===== config.mk =====
export PLATFORM = asap7
export DESIGN_NAME = cpu_mem_arbiter
export DESIGN_NICKNAME = d
export VERILOG_FILES = /design/src/rtl/cpu_mem_arbiter_pkg.sv /design/src/rtl/cpu_mem_arbiter_pick.sv /design/src/rtl/cpu_mem_arbiter.sv
export SDC_FILE = /design/constraint.sdc
export NUM_CORES = 1
export LEC_CHECK = 0
export ABC_AREA = 1
export BUFFER_PORTS_ARGS = -buffer_cell BUFx2_ASAP7_75t_R
export CORE_ASPECT_RATIO = 1.1
export CORE_MARGIN = 1
export CORE_UTILIZATION = 55
export CORNER = BC
export DETAILED_ROUTE_END_ITERATION = 16
export PLACE_DENSITY = 0.87
export SETUP_SLACK_MARGIN = 5.0
export SKIP_LAST_GASP = 1
export SYNTH_ARGS = -nofsm -noshare
export SYNTH_HDL_FRONTEND = slang
export SYNTH_HIERARCHICAL = 1
export SYNTH_MINIMUM_KEEP_SIZE = 0
export SYNTH_SLANG_ARGS = --single-unit
export TNS_END_PERCENT = 50

===== constraint.sdc =====
# times in ps, capacitances in fF
create_clock -name clk -period 290 [get_ports clk]
set_input_delay 14.5 -clock clk [delete_from_list [all_inputs] [get_ports clk]]
set_output_delay 14.5 -clock clk [all_outputs]
set_load 2 [all_outputs]

===== src/rtl/cpu_mem_arbiter_pkg.sv =====
// -----------------------------------------------------------------------------
// cpu_mem_arbiter_pkg
// Shared CPU-side definitions used by the CPU/DMA memory arbiter:
//   - cpu_rw_e     : CPU read/write select encoding (also used on rw0/rw1)
//   - arb_state_e  : arbiter FSM state encoding
//   - REQ_CPU/REQ_DMA : requester index constants
//   - WAIT_CYCLES_MAX : largest wait-state count the 4-bit counter can hold
//   - wait_load()  : clamps a wait-state parameter into the counter range
// -----------------------------------------------------------------------------
package cpu_mem_arbiter_pkg;

   typedef enum logic {
      CPU_RW_READ  = 1'b0,
      CPU_RW_WRITE = 1'b1
   } cpu_rw_e;

   typedef enum logic [1:0] {
      ST_IDLE   = 2'd0,
      ST_ACCESS = 2'd1,
      ST_DONE   = 2'd2
   } arb_state_e;

   localparam logic REQ_CPU = 1'b0;
   localparam logic REQ_DMA = 1'b1;

   localparam int WAIT_CYCLES_MAX = 15;

   // Out-of-range wait counts saturate so the counter never wraps.
   function automatic logic [3:0] wait_load(input int cycles);
      if (cycles > WAIT_CYCLES_MAX) begin
         wait_load = 4'(WAIT_CYCLES_MAX);
      end else if (cycles < 0) begin
         wait_load = 4'd0;
      end else begin
         wait_load = cycles[3:0];
      end
   endfunction

endpackage


===== src/rtl/cpu_mem_arbiter_pick.sv =====
// -----------------------------------------------------------------------------
// cpu_mem_arb_pick
// Combinational winner select between requester 0 (CPU) and requester 1 (DMA).
// A lone requester always wins. On a tie:
//   CPU_MEM_ARB_ROUND_ROBIN_EN defined   : the requester not granted last wins
//   CPU_MEM_ARB_ROUND_ROBIN_EN undefined : requester 0 always wins
// Ports:
//   req0, req1  in   pending requests
//   last_owner  in   index of the previous owner (round-robin build only)
//   winner      out  index of the selected requester
// -----------------------------------------------------------------------------
module cpu_mem_arb_pick
   import cpu_mem_arbiter_pkg::*;
(
   input  logic req0,
   input  logic req1,
`ifdef CPU_MEM_ARB_ROUND_ROBIN_EN
   input  logic last_owner,
`endif
   output logic winner
);

   // Winner select; with no request the result is don't-care and reads as CPU.
   always_comb begin
      winner = REQ_CPU;
      if (req0 && req1) begin
`ifdef CPU_MEM_ARB_ROUND_ROBIN_EN
         winner = ~last_owner;
`else
         winner = REQ_CPU;
`endif
      end else if (req1) begin
         winner = REQ_DMA;
      end else begin
         winner = REQ_CPU;
      end
   end

endmodule


===== src/rtl/cpu_mem_arbiter.sv =====
// -----------------------------------------------------------------------------
// cpu_mem_arbiter
// Two-requester (CPU=0, DMA=1) arbiter in front of a single memory port.
// Flow: IDLE -> ACCESS (WAIT_CYCLES+1 cycles, mem_en high) -> DONE (ack) -> IDLE.
// The winner's rw/addr/wdata are captured on the grant and held for the whole
// access, so requester inputs may change freely until the next IDLE.
// Optional feature: define CPU_MEM_ARB_ROUND_ROBIN_EN for round-robin tie
// breaking; otherwise requester 0 has fixed priority.
// Ports:
//   clk, rst            clock, synchronous active-high reset
//   enable              gates new grants only; an access in flight completes
//   req0/req1           requests, held until the matching ack
//   rw0/rw1             read/write select (cpu_rw_e encoding)
//   addr0/addr1         requester addresses
//   wdata0/wdata1       requester write data
//   ack0/ack1           one-cycle completion pulse to the owner
//   rdata               read data, valid from the ack cycle until the next ack
//   busy                high in ACCESS and DONE
//   grant               index of the current/last owner
//   mem_en/mem_we       memory strobe and write enable
//   mem_addr/mem_wdata  memory address and write data
//   mem_rdata           memory read data, sampled in the last ACCESS cycle
// -----------------------------------------------------------------------------
module cpu_mem_arbiter
   import cpu_mem_arbiter_pkg::*;
#(
   parameter int ADDR_WIDTH  = 16,
   parameter int DATA_WIDTH  = 8,
   parameter int WAIT_CYCLES = 1
)(
   input  logic                  clk,
   input  logic                  rst,
   input  logic                  enable,
   input  logic                  req0,
   input  logic                  req1,
   input  logic                  rw0,
   input  logic                  rw1,
   input  logic [ADDR_WIDTH-1:0] addr0,
   input  logic [ADDR_WIDTH-1:0] addr1,
   input  logic [DATA_WIDTH-1:0] wdata0,
   input  logic [DATA_WIDTH-1:0] wdata1,
   output logic                  ack0,
   output logic                  ack1,
   output logic [DATA_WIDTH-1:0] rdata,
   output logic                  busy,
   output logic                  grant,
   output logic                  mem_en,
   output logic                  mem_we,
   output logic [ADDR_WIDTH-1:0] mem_addr,
   output logic [DATA_WIDTH-1:0] mem_wdata,
   input  logic [DATA_WIDTH-1:0] mem_rdata
);

   localparam logic [3:0] WAIT_LOAD = wait_load(WAIT_CYCLES);

   arb_state_e            state_r,  state_nxt_s;
   logic [3:0]            cnt_r,    cnt_nxt_s;
   logic                  own_r,    own_nxt_s;
   cpu_rw_e               rw_r,     rw_nxt_s;
   logic [ADDR_WIDTH-1:0] addr_r,   addr_nxt_s;
   logic [DATA_WIDTH-1:0] wdata_r,  wdata_nxt_s;
   logic [DATA_WIDTH-1:0] rdata_r,  rdata_nxt_s;
   logic                  mem_en_r, mem_en_nxt_s;
   logic                  mem_we_r, mem_we_nxt_s;
   logic                  ack0_r,   ack0_nxt_s;
   logic                  ack1_r,   ack1_nxt_s;
   logic                  busy_r,   busy_nxt_s;
   logic                  win_s;
`ifdef CPU_MEM_ARB_ROUND_ROBIN_EN
   logic                  last_r,   last_nxt_s;
`endif

   cpu_mem_arb_pick u_pick (
      .req0       (req0),
      .req1       (req1),
`ifdef CPU_MEM_ARB_ROUND_ROBIN_EN
      .last_owner (last_r),
`endif
      .winner     (win_s)
   );

   // State register plus all datapath and output registers.
   always_ff @(posedge clk) begin
      if (rst) begin
         state_r  <= ST_IDLE;
         cnt_r    <= 4'd0;
         own_r    <= REQ_CPU;
         rw_r     <= CPU_RW_READ;
         addr_r   <= '0;
         wdata_r  <= '0;
         rdata_r  <= '0;
         mem_en_r <= 1'b0;
         mem_we_r <= 1'b0;
         ack0_r   <= 1'b0;
         ack1_r   <= 1'b0;
         busy_r   <= 1'b0;
`ifdef CPU_MEM_ARB_ROUND_ROBIN_EN
         // DMA as last owner lets the CPU win the first tie.
         last_r   <= REQ_DMA;
`endif
      end else begin
         state_r  <= state_nxt_s;
         cnt_r    <= cnt_nxt_s;
         own_r    <= own_nxt_s;
         rw_r     <= rw_nxt_s;
         addr_r   <= addr_nxt_s;
         wdata_r  <= wdata_nxt_s;
         rdata_r  <= rdata_nxt_s;
         mem_en_r <= mem_en_nxt_s;
         mem_we_r <= mem_we_nxt_s;
         ack0_r   <= ack0_nxt_s;
         ack1_r   <= ack1_nxt_s;
         busy_r   <= busy_nxt_s;
`ifdef CPU_MEM_ARB_ROUND_ROBIN_EN
         last_r   <= last_nxt_s;
`endif
      end
   end

   // Next-state, wait counter, request capture and read-data capture.
   always_comb begin
      state_nxt_s = state_r;
      cnt_nxt_s   = cnt_r;
      own_nxt_s   = own_r;
      rw_nxt_s    = rw_r;
      addr_nxt_s  = addr_r;
      wdata_nxt_s = wdata_r;
      rdata_nxt_s = rdata_r;
`ifdef CPU_MEM_ARB_ROUND_ROBIN_EN
      last_nxt_s  = last_r;
`endif
      case (state_r)
         ST_IDLE: begin
            if (enable && (req0 || req1)) begin
               state_nxt_s = ST_ACCESS;
               cnt_nxt_s   = WAIT_LOAD;
               own_nxt_s   = win_s;
`ifdef CPU_MEM_ARB_ROUND_ROBIN_EN
               last_nxt_s  = win_s;
`endif
               if (win_s == REQ_DMA) begin
                  rw_nxt_s    = cpu_rw_e'(rw1);
                  addr_nxt_s  = addr1;
                  wdata_nxt_s = wdata1;
               end else begin
                  rw_nxt_s    = cpu_rw_e'(rw0);
                  addr_nxt_s  = addr0;
                  wdata_nxt_s = wdata0;
               end
            end else begin
               state_nxt_s = ST_IDLE;
            end
         end
         ST_ACCESS: begin
            // Counter at zero marks the last ACCESS cycle, where mem_rdata is valid.
            if (cnt_r == 4'd0) begin
               state_nxt_s = ST_DONE;
               if (rw_r == CPU_RW_READ) begin
                  rdata_nxt_s = mem_rdata;
               end else begin
                  rdata_nxt_s = rdata_r;
               end
            end else begin
               cnt_nxt_s = cnt_r - 4'd1;
            end
         end
         ST_DONE: begin
            state_nxt_s = ST_IDLE;
         end
         default: begin
            state_nxt_s = ST_IDLE;
         end
      endcase
   end

   // Outputs decoded from the next state so they come straight from flops.
   always_comb begin
      mem_en_nxt_s = (state_nxt_s == ST_ACCESS);
      mem_we_nxt_s = (state_nxt_s == ST_ACCESS) && (rw_nxt_s == CPU_RW_WRITE);
      busy_nxt_s   = (state_nxt_s != ST_IDLE);
      ack0_nxt_s   = (state_nxt_s == ST_DONE) && (own_nxt_s == REQ_CPU);
      ack1_nxt_s   = (state_nxt_s == ST_DONE) && (own_nxt_s == REQ_DMA);
   end

   assign ack0      = ack0_r;
   assign ack1      = ack1_r;
   assign rdata     = rdata_r;
   assign busy      = busy_r;
   assign grant     = own_r;
   assign mem_en    = mem_en_r;
   assign mem_we    = mem_we_r;
   assign mem_addr  = addr_r;
   assign mem_wdata = wdata_r;

endmodule

### Word level (Yosys, flattened, before mapping)

Index checks and enable logic that the tools add are counted.

* add/subtract/negate cells: 1
* eq/ne operators: 5
* muxes and demuxes: 15
* bitwise operators: 2
* reduce and logical (&&, ||, !) cells: 13

Operators by type and width (count)
* $mux W16: 1
* $mux W1: 8
* $mux W4: 2
* $mux W8: 1
* $pmux W4 S2: 1
* $reduce_and A3 Y1: 2
* $logic_and A1 B1 Y1: 5
* $eq A2 B1 Y1 const B: 2
* $logic_not A4 Y1: 1
* $ne A2 B2 Y1 const B: 2
* $pmux W2 S2: 1
* $reduce_bool A2 Y1: 2
* $sub A4 B1 Y4 const B: 1
* $eq A2 B2 Y1 const B: 1
* $logic_not A2 Y1: 1
* $mux W2: 1
* $not A1 Y1: 2
* $reduce_and A2 Y1: 1
* $logic_or A1 B1 Y1: 1

* register bits: 45
* input port bits: 63
* word-level logic and storage cells: 48

### Logic depth before layout (Yosys ltp)

Gate-level depths: netlist of run 1.

* depth in word-level cells: 6
* gate-level depth with buffers: 7

### Cells and area by module

The synthesis of run 1 kept the hierarchy.

By module, submodules not included
* cpu_mem_arbiter: instances 1, cells each 271, area an instance 35.415 um^2, seq. area each 12.830 um^2
* cpu_mem_arb_pick: instances 1, cells each 2, area an instance 0.204 um^2, seq. area each 0.000 um^2

### Worst setup path before layout of run 1

OpenSTA, ideal clock, no wires.

* kind: register -> register
* from: register, netlist name mem_en
* to: register rdata_r[6] (netlist: rdata[6])
* arrival: 133.6 ps
* path slack: 141.1 ps
* stages on the path, launching flop included: 6
* clock period less this slack: 148.9 ps
* cell sequence: DFFHQNx1 -> NOR2x2 -> NAND3x2 -> BUFx6f -> OAI21x1 -> NOR2x2

RTL lines
* to (signal assigned): RTL line cpu_mem_arbiter.sv:108 `rdata_r <= rdata_nxt_s;`
* to (decl): RTL line cpu_mem_arbiter.sv:62 `logic [DATA_WIDTH-1:0] rdata_r, rdata_nxt_s;`

==> impl_metrics.tcl, run 1 <==
set metrics [dict create \
    outcome "completed" \
    hold_wc_path_type "in -> reg" \
    power.static_leakage_nw 25.93 \
    place_congestion 0.5325 \
    fin_hold_ws_ps 1.593 \
    postRouteWirelength_um 692 \
    cts_setup_buffers 0 \
    clk_skew_ps 3.337 \
    holdPathStages 4 \
    wire_length_of_the_first_global_routing_pass_mm 1.165 \
    p_per_area_nw_per_um2 11950 \
    area_delta_synth_final_pct 31.44 \
    routedLengthm2_um 232 \
    critPathMaxFanout 29 \
    routed_via_density 5.562 \
    hold_start "addr1[13]" \
    grt_setup_unrepaired "false" \
    syn-num-nets 336 \
    critical_path.startpoint_type "register" \
    report.final.slew_viol_count 0 \
    timing.reg2reg.worst_path_depth 5 \
    min_period_ps 196.0 \
    drt-pass1-iter-count 2 \
    start_util 0.5775 \
    io_buffer_count 100 \
    die_y_um 10.44 \
    dp_hpwl_um 525.7 \
    setup_viol_count_final 0 \
    hold_ep "mem_addr[13]$_SDFFE_PP0P_" \
    critPathRequiredTime_ps 318 \
    via_count 2603 \
    synth_cell_types 24 \
    via_count_of_the_first_global_routing_pass 2707 \
    highest_layer "M5" \
    critical_path.reg2reg.endpoint "mem_addr[1]$_SDFFE_PP0P_" \
    diodes 0 \
    final_antenna_net_count 0 \
    core_utilization_of_the_finished_layout 0.7591 \
    maxSlewHeadroom 0.6533 \
    timing.fmax_mhz 5102 \
    grt.total_usage 0.08980 \
    post_synthesis_instance_total 273 \
    crit_arrival_ps 224 \
    clk_root_buffer_cell "BUFx2_ASAP7_75t_R" \
    cts.reportedPaths.clkPinSlew_ps 27 \
    cts_inserted_buffers 5 \
    min_period_over_period 0.6758 \
    crit_end_category "register" \
    cts.path.max_buffers 2 \
    die_width_um 9.672 \
    placementRows 30 \
    nNetsFinal 470 \
    layout-drive-gt1-share 0.4902 \
    grt_start_max_net_pins 31 \
    tightestPinTransition_ps 110.9 \
    setup.worst_path.class "reg -> reg" \
    ioPinCount 101 \
    clock-sinks 44 \
    ys_seq_area_frac 0.3602 \
    m3_wirelength_um 328 \
    rr_startpoint "mem_en$_SDFF_PP0_" \
    fin_tns_setup_ps 0 \
    syn_area_um2 35.62 \
    drv.max_cap_violation_count 0 \
    timing_hold_violations_final 0 \
    drcViolationCount 0 \
    coreArea_um2 61.67 \
    wl_per_cell_um 1.479 \
    rrSetupSlack_ps 94 \
    die-area_um2 101.0 \
    clock_tree_from_tritoncts "done" \
    postSynthAreaPerCell_um2 0.1305 \
    peakVddDrop_mv 3.005 \
    fillers 314 \
    insertion_delay_ps 39 \
    ctsHtreeMaxLevel 2 \
    detailroute.wirelength.m4_um 82 \
    synth-seq-cells 44 \
    grt.overflow.total 0 \
    initialDrtViolationCount 15 \
    yosys_synthesis_warning_count 33 \
]
## cell families (layout without fill, tap and decap cells)
kind of cell	Yosys count	after routing	synth area share
and+or+nand+nor	93	93	0.2628
xor gates and xnor gates	1	1	0.004503
AOI/OAI and AO/OA	68	68	0.2603
buffers and inverters	67	202	0.1122
DFF	44	44	0.3602
## worst max path at each step
stage / cells after the start / from / endpoint / slack (ps)
3_3_place_gp: 5 / mem_en$_SDFF_PP0_ / cnt_r[0]$_SDFFE_PP0P_ / 97
5_1_grt: 5 / mem_en$_SDFF_PP0_ / mem_wdata[5]$_SDFFE_PP0P_ / 85
6_report: 5 / mem_en$_SDFF_PP0_ / mem_addr[1]$_SDFFE_PP0P_ / 94
4_1_cts: 5 / mem_en$_SDFF_PP0_ / mem_addr[1]$_SDFFE_PP0P_ / 98
2_1_floorplan: 5 / mem_en$_SDFF_PP0_ / rdata[6]$_SDFFE_PP0P_ / 141
3_5_place_dp: 7 / req1 / mem_addr[7]$_SDFFE_PP0P_ / 93
## metal layers
| layer | vias up | GRT usage |
|---|---|---|
| M5 | 0 | 0.04389 |
| M7 | - | 0 |
| M6 | 0 | 0 |
| M1 | 1117 | - |
| M2 | 1289 | 0.1641 |
| M3 | 148 | 0.1816 |
| M4 | 49 | 0.04996 |
## synthesized netlist by cell type
cell,n,share of area
INVx1_ASAP7_75t_R,47,0.058
DFFHQNx1_ASAP7_75t_R,44,0.36
NOR2x1_ASAP7_75t_R,39,0.096
AND2x2_ASAP7_75t_R,31,0.076
AOI21x1_ASAP7_75t_R,27,0.088
AOI211x1_ASAP7_75t_R,24,0.12
OAI21x1_ASAP7_75t_R,14,0.046
BUFx2_ASAP7_75t_R,6,0.012
NAND2x1_ASAP7_75t_R,6,0.015
NOR2x2_ASAP7_75t_R,6,0.025
INVx2_ASAP7_75t_R,4,0.0065
BUFx3_ASAP7_75t_R,3,0.0074
BUFx6f_ASAP7_75t_R,3,0.012
NAND3x1_ASAP7_75t_R,3,0.014
NOR3x1_ASAP7_75t_R,3,0.014
AND2x4_ASAP7_75t_R,2,0.0082
BUFx4f_ASAP7_75t_R,2,0.0065
NAND2x2_ASAP7_75t_R,2,0.0082
OA21x2_ASAP7_75t_R,2,0.0057
AO21x1_ASAP7_75t_R,1,0.0025
BUFx12f_ASAP7_75t_R,1,0.0074
INVx3_ASAP7_75t_R,1,0.0020
NAND3x2_ASAP7_75t_R,1,0.0082
XOR2x2_ASAP7_75t_R,1,0.0045
## where the power goes
group / internal, mW / switching [mW] / leakage [nW]
clock network: 0.0404 / 0.0699 / 0.391
registers: 0.256 / 0.00904 / 7.15
logic: 0.0836 / 0.100 / 18.4
total: 0.380 / 0.179 / 25.9
## worst max-delay path, cell delays in order, from the launching register on
cell and delay [ps]:
DFFHQNx1_ASAP7_75t_R 54, NAND2x2_ASAP7_75t_R 12, NOR2x2_ASAP7_75t_R 43, BUFx6f_ASAP7_75t_R 38
NOR2x1_ASAP7_75t_R 13, AOI211x1_ASAP7_75t_R 13
## area by class of cell
class | count | area (um2) | area share
Tap cell | 60 | 1.750 | 0.03737
Clock buffer | 8 | 0.6269 | 0.01339
Sequential cell | 44 | 12.83 | 0.2741
Multi-Input combinational cell | 162 | 18.79 | 0.4014
Inverter | 52 | 2.362 | 0.05045
Timing Repair Buffer | 142 | 10.45 | 0.2233
## stage by stage
step / area (um2) / power [mW] / cells / setup slack [ps]
detailed placement: 43.35 / 0.4471 / 421 / 92.92
global placement: 43.35 / 0.4451 / 421 / 96.68
global route: 46.82 / 0.5761 / 468 / 85.11
CTS: 46.82 / 0.5616 / 468 / 97.67
floorplan: 35.62 / 0.4042 / 273 / 141.1
finish: 46.82 / 0.5596 / 468 / 94.01
## cells in the final DEF (no fill, tap or decap), drive strengths merged
| cell type | count |
|---|---|
| NAND3 | 4 |
| AO21 | 1 |
| XOR2 | 1 |
| NOR2 | 45 |
| DFFHQN | 44 |
| NOR3 | 3 |
| BUF | 150 |
| OAI21 | 14 |
| INV | 52 |
| OA21 | 2 |
| AOI211 | 24 |
| AOI21 | 27 |
| AND2 | 33 |
| NAND2 | 8 |
## state kept, by name, indices dropped and copies added, names as in the netlist
name       cells
mem_addr      16
ack1           1
rdata          8
ack0           1
mem_en         1
grant          1
rw_r           1
mem_we         1
busy           1
state_r        1
cnt_r          4
mem_wdata      8
## repair_timing
action | CTS | global route
hold buffers | 39 | 0
resized for setup | 0 | 0
hold endpoints to repair | 32 | 0
No activity file was read; power rests on OpenSTA's default activity.
==> run 2: changes to the inputs <==
--- a/config.mk
+++ b/config.mk
@@ -9,10 +9,10 @@
 export BUFFER_PORTS_ARGS = -buffer_cell BUFx2_ASAP7_75t_R
 export CORE_ASPECT_RATIO = 1.1
 export CORE_MARGIN = 1
-export CORE_UTILIZATION = 55
+export CORE_UTILIZATION = 46
 export CORNER = BC
 export DETAILED_ROUTE_END_ITERATION = 16
-export PLACE_DENSITY = 0.87
+export PLACE_DENSITY = 0.78
 export SETUP_SLACK_MARGIN = 5.0
 export SKIP_LAST_GASP = 1
 export SYNTH_ARGS = -nofsm -noshare
==> constraint.sdc (replaced) <==
# times in ps, capacitances in fF
create_clock -name clk -period 176 [get_ports clk]
set_input_delay 8.8 -clock clk [delete_from_list [all_inputs] [get_ports clk]]
set_output_delay 8.8 -clock clk [all_outputs]
set_load 2 [all_outputs]
==> run 2 against run 1 <==
Flip-flop and latch count stayed put; first-iteration DRC count increased to 3.4 times the previous value; clock power increased by 66%; critical endpoint is now mem_addr[9]$_SDFFE_PP0P_.
==> impl_metrics.tcl, run 2 (synthesis gave the netlist of run 1 again) <==
set metrics [dict create \
    outcome "completed" \
    insertion_delay_ps 40 \
    worstPathCellList "NAND2x2 -> NOR2x2 -> BUFx6f -> NOR2x1 -> AOI211x1" \
    worst_path_dominant_cell_family "flip-flops" \
    clock_tree_from_tritoncts "done" \
    critPathRequiredTime_ps 204 \
    wl_per_cell_um 1.342 \
    layout.cells.non_filler 527 \
    setup_viol_count_final 0 \
    critical_path.startpoint_type "register" \
    layout.cells.most_common "BUFx2_ASAP7_75t_R" \
    leading_cell_types_in_the_layout_fill_and_taps_excluded "196 x BUFx2_ASAP7_75t_R, 47 x INVx1_ASAP7_75t_R, 44 x DFFHQNx1_ASAP7_75t_R, 39 x NOR2x1_ASAP7_75t_R, 31 x AND2x2_ASAP7_75t_R" \
    post_cts.resized_instances 0 \
    critical_path_buf_inv_count 1 \
    fin_hold_ws_ps 3.256 \
    cts.reportedPaths.clkPinSlew_ps 28 \
    rrSetupSlack_ps 17 \
    routed_via_density 5.323 \
    power.static_leakage_nw 28.54 \
    coreArea_um2 74.10 \
    post-layout-total-power_uw 956.9 \
    tightestPinTransition_ps 106.7 \
    via_count 2805 \
    cts.path.max_buffers 2 \
    maxSlewHeadroom 0.6665 \
    postRouteWirelength_um 707 \
    clk_root_buffer_cell "BUFx2_ASAP7_75t_R" \
    path_depth 5 \
    largest_register_ffs 16 \
    timing_hold_violations_final 0 \
    placementRows 33 \
    report.final.slew_viol_count 0 \
    ioPinCount 101 \
    cts_setup_buffers 0 \
    die-area_um2 116.7 \
    initialDrtViolationCount 51 \
    final_antenna_net_count 0 \
    grt.overflow.total 0 \
    die_y_um 11.23 \
    area_delta_synth_final_pct 43.31 \
    clk_skew_ps 3.120 \
    die_width_um 10.39 \
    grt.total_usage 0.08121 \
    nNetsFinal 524 \
    start_util 0.4807 \
    grt_start_max_net_pins 31 \
    timing.fmax_mhz 6303 \
    diodes 0 \
    slowest_stage "DFFHQNx1_ASAP7_75t_R" \
    timing.reg2reg.worst_path_depth 5 \
    via_count_of_the_first_global_routing_pass 2983 \
    cts_inserted_buffers 5 \
    drv.max_cap_violation_count 0 \
    hold_wc_path_type "in -> reg" \
    holdPathStages 4 \
    setup.worst_path.class "reg -> reg" \
    clock-sinks 44 \
    fin_tns_setup_ps 0 \
    crit_end_category "register" \
    grt_setup_unrepaired "false" \
    wire_length_of_the_first_global_routing_pass_mm 1.236 \
    drcViolationCount 0 \
    max_stage_delay_ps 55 \
    critPathMaxFanout 26 \
    place.detailed.instances 429 \
    p_per_area_nw_per_um2 18750 \
    layout-drive-gt1-share 0.5488 \
    min_period_ps 158.7 \
    crit_arrival_ps 187 \
    dp_hpwl_um 502.6 \
    io_buffer_count 100 \
    place_congestion 0.5026 \
    post_cts_hold_buffer_count 91 \
    drt-pass1-iter-count 2 \
    peakVddDrop_mv 4.416 \
    ctsHtreeMaxLevel 2 \
    min_period_over_period 0.9014 \
]
## run 2: changes by cell type in the layout (fill, tap and decap cells not counted)
cell                before  now
BUFx4f_ASAP7_75t_R       1    2
BUFx6f_ASAP7_75t_R       1    3
BUFx2_ASAP7_75t_R      146  196
## run 2: layout make-up
cell class / count / area, um2
fillers: 366 / 23.05
multi-input cells: 162 / 18.79
repair buffers: 196 / 14.54
flip-flops and latches: 44 / 12.83
inverters: 52 / 2.362
well taps: 66 / 1.925
clock buffers: 7 / 0.5978
## run 2: stage by stage
stage          cell area [um2]  worst slack, ps    util
3_5_place_dp             43.81            19.42  0.5913
6_report                 51.04            17.35  0.6889
3_3_place_gp             43.81            21.65  0.5913
4_1_cts                  51.04            19.11  0.6889
5_1_grt                  51.04            9.030  0.6889
2_1_floorplan            35.62            27.05       -
## run 2: where the power goes
part | total [mW] | switching (mW) | internal, mW | leakage, nW
clock network | 0.183 | 0.117 | 0.0659 | 0.391
registers | 0.437 | 0.0148 | 0.422 | 7.15
logic | 0.337 | 0.173 | 0.163 | 21.0
total | 0.957 | 0.305 | 0.652 | 28.5
## run 2: final timing paths
path / start / to
max: mem_en$_SDFF_PP0_ / mem_addr[9]$_SDFFE_PP0P_
max reg2reg: mem_en$_SDFF_PP0_ / mem_addr[9]$_SDFFE_PP0P_
min: req1 / ack0$_SDFF_PP0_
min reg2reg: mem_wdata[5]$_SDFFE_PP0P_ / mem_wdata[5]$_SDFFE_PP0P_
## run 2: layer usage
metal,global-route usage,part of all wire,routed length [um],up-vias
M6,0,0,0,0
M7,0,0,0,-
M2,0.1482,0.35,244,1391
M3,0.1776,0.50,356,140
M5,0.03038,0.061,43,0
M4,0.03763,0.088,62,50
M1,-,-,-,1224
## run 2: worst reg2reg max path: cells and delay by family, from the launching register on
family | cells | stage delay [ps]
AND/OR/NAND/NOR | 3 | 52
AO/OA/AOI/OAI | 1 | 11
flip-flops | 1 | 55
buffers and inverters | 1 | 29
==> run 3: changes to the inputs <==
--- a/config.mk
+++ b/config.mk
@@ -7,7 +7,6 @@
 export LEC_CHECK = 0
 export ABC_AREA = 1
 export BUFFER_PORTS_ARGS = -buffer_cell BUFx2_ASAP7_75t_R
-export CORE_ASPECT_RATIO = 1.1
 export CORE_MARGIN = 1
 export CORE_UTILIZATION = 46
 export CORNER = BC
==> constraint.sdc (replaced) <==
# times in ps, capacitances in fF
create_clock -name clk -period 140 [get_ports clk]
set_input_delay 7 -clock clk [delete_from_list [all_inputs] [get_ports clk]]
set_output_delay 7 -clock clk [all_outputs]
set_load 2 [all_outputs]
==> run 3 against run 2 <==
The run now ends with setup timing unresolved; wire length is 8.9% higher; maximum frequency is 5.7% higher; clock skew is 0.69 ps higher; utilization is 2.5 points higher; final area is 5.7% higher; non-clock buffer count is 17 higher; combinational power is 37% higher; die area hardly changed.
==> impl_metrics.tcl, run 3 (synthesis gave the netlist of run 1 again) <==
set metrics [dict create \
    coreArea_um2 75.58 \
    final.setup.worst_slack_ps -10.07 \
    clk_skew_ps 3.809 \
    grt.total_usage 0.08709 \
    area_delta_synth_final_pct 51.53 \
    clock_tree_from_tritoncts "done" \
    critPathMaxFanout 6 \
    routed_via_density 5.348 \
    setup.worst_path.class "reg -> reg" \
    outcome "finished with violations" \
    post_place_cell_area_um2 45.81 \
    nNetsFinal 541 \
    violations "setup timing" \
    timing.fmax_mhz 6664 \
    fillers 354 \
    die_y_um 10.80 \
    path_depth 5 \
    placementRows 32 \
    dp_hpwl_um 540.1 \
    holdPathStages 4 \
    io_buffer_count 100 \
    postRouteWirelength_um 770 \
    final_antenna_net_count 0 \
    highest_layer "M5" \
    timing.reg2reg.worst_path_depth 5 \
    clk_root_buffer_cell "BUFx2_ASAP7_75t_R" \
    tightestPinTransition_ps 93.03 \
    max_stage_delay_ps 55 \
    die_width_um 10.80 \
    setup_viol_count_final 37 \
    clock-sinks 44 \
    worst_path_dominant_cell_family "flip-flops" \
    ctsHtreeMaxLevel 2 \
    largest_register_ffs 16 \
    wl_per_cell_um 1.418 \
    critical_path.startpoint_type "register" \
    worstPathCellList "NAND2x2 -> NOR2x2 -> BUFx3 -> NOR2x1 -> OA21x2" \
    initialDrtViolationCount 40 \
    start_util 0.4713 \
    place_congestion 0.5154 \
    timing_hold_violations_final 0 \
    report.final.slew_viol_count 0 \
    layout.cells.most_common "BUFx2_ASAP7_75t_R" \
    drcViolationCount 0 \
    detailroute.wirelength.m4_um 69 \
    critPathRequiredTime_ps 173 \
    leading_cell_types_in_the_layout_fill_and_taps_excluded "198 x BUFx2_ASAP7_75t_R, 47 x INVx1_ASAP7_75t_R, 43 x DFFHQNx1_ASAP7_75t_R, 31 x AND2x2_ASAP7_75t_R, 29 x NOR2x1_ASAP7_75t_R" \
    maxSlewHeadroom 0.7093 \
    crit_end_category "register" \
    diodes 0 \
    power.static_leakage_nw 31.98 \
    m3_wirelength_um 397 \
    grt.overflow.total 0 \
    min_period_ps 150.1 \
    cts.path.max_buffers 2 \
    ioPinCount 101 \
    insertion_delay_ps 41 \
    cts.reportedPaths.clkPinSlew_ps 32 \
    min_period_over_period 1.072 \
    hold_wc_path_type "in -> reg" \
    drv.max_cap_violation_count 0 \
    grt_setup_unrepaired "true" \
    peakVddDrop_mv 8.991 \
    drt-pass1-iter-count 4 \
    wire_length_of_the_first_global_routing_pass_mm 1.288 \
    stdcell_area_um2 53.98 \
    fin_hold_ws_ps 1.072 \
    crit_arrival_ps 183 \
    die-area_um2 116.6 \
    grt_start_max_net_pins 31 \
    via_count_of_the_first_global_routing_pass 3114 \
    layout-drive-gt1-share 0.5887 \
    cts_inserted_buffers 5 \
    p_per_area_nw_per_um2 25470 \
    critical_path_buf_inv_count 1 \
    routedLengthm2_um 244 \
    slowest_stage "DFFHQNx2_ASAP7_75t_R" \
    via_count 2904 \
]
[run 3: worst paths after layout]
check | start | to | slack (ps)
max | mem_en$_SDFF_PP0_ | cnt_r[3]$_SDFFE_PP0P_ | -10
min | req1 | ack0$_SDFF_PP0_ | 1
max reg2reg | mem_en$_SDFF_PP0_ | cnt_r[3]$_SDFFE_PP0P_ | -10
min reg2reg | mem_wdata[2]$_SDFFE_PP0P_ | mem_wdata[2]$_SDFFE_PP0P_ | 48
[run 3: per-stage QoR]
| stage | instances | total power [mW] | TNS, ps | setup slack [ps] | utilization |
|---|---|---|---|---|---|
| 2_1_floorplan | 273 | 0.8478 | -75.33 | -5.715 | - |
| 3_3_place_gp | 441 | 0.9580 | -34.18 | -4.749 | 0.6061 |
| 3_5_place_dp | 441 | 0.9624 | -78.42 | -7.281 | 0.6061 |
| 4_1_cts | 542 | 1.375 | -155.6 | -8.852 | 0.7122 |
| 5_1_grt | 543 | 1.413 | -418.8 | -14.50 | 0.7141 |
| 6_report | 543 | 1.374 | -206.1 | -10.07 | 0.7141 |
[run 3: where the power goes]
| part | leakage [nW] | internal [mW] | switching (mW) |
|---|---|---|---|
| Combinational | 23.8 | 0.230 | 0.233 |
| Clock | 0.951 | 0.196 | 0.165 |
| Sequential | 7.19 | 0.531 | 0.0187 |
[run 3: what timing repair did]
item | 4_1_cts | 5_1_grt
pin swaps | 1 | 0
cloned | 0 | 0
hold buffers | 92 | 1
endpoints found under the hold margin | 35 | 1
setup buffers | 1 | 0
setup endpoints to repair | 43 | 45
resized for setup | 2 | 2
[run 3: per-layer routing]
| layer | vias up | global-route usage |
|---|---|---|
| M2 | 1459 | 0.1519 |
| M1 | 1259 | - |
| M6 | 0 | 0 |
| M4 | 60 | 0.03743 |
| M7 | - | 0 |
| M3 | 126 | 0.1963 |
| M5 | 0 | 0.03593 |
[run 3: cell type report]
cell class | count | area, um2 | share of cell area
multi-input combinational | 162 | 19.38 | 0.3590
sequential | 44 | 12.85 | 0.2380
clock inverter | 1 | 0.07290 | 0.001351
clock buffer | 7 | 1.035 | 0.01918
inverter | 52 | 2.377 | 0.04403
tap | 64 | 1.866 | 0.03458
timing repair buffer | 213 | 16.40 | 0.3039
[run 3: worst min-delay path, delay by kind of cell]
| family | cells | cell delay, ps |
|---|---|---|
| buffers and inverters | 1 | 12 |
| AND/OR/NAND/NOR | 2 | 25 |
| AO/OA/AOI/OAI | 1 | 11 |
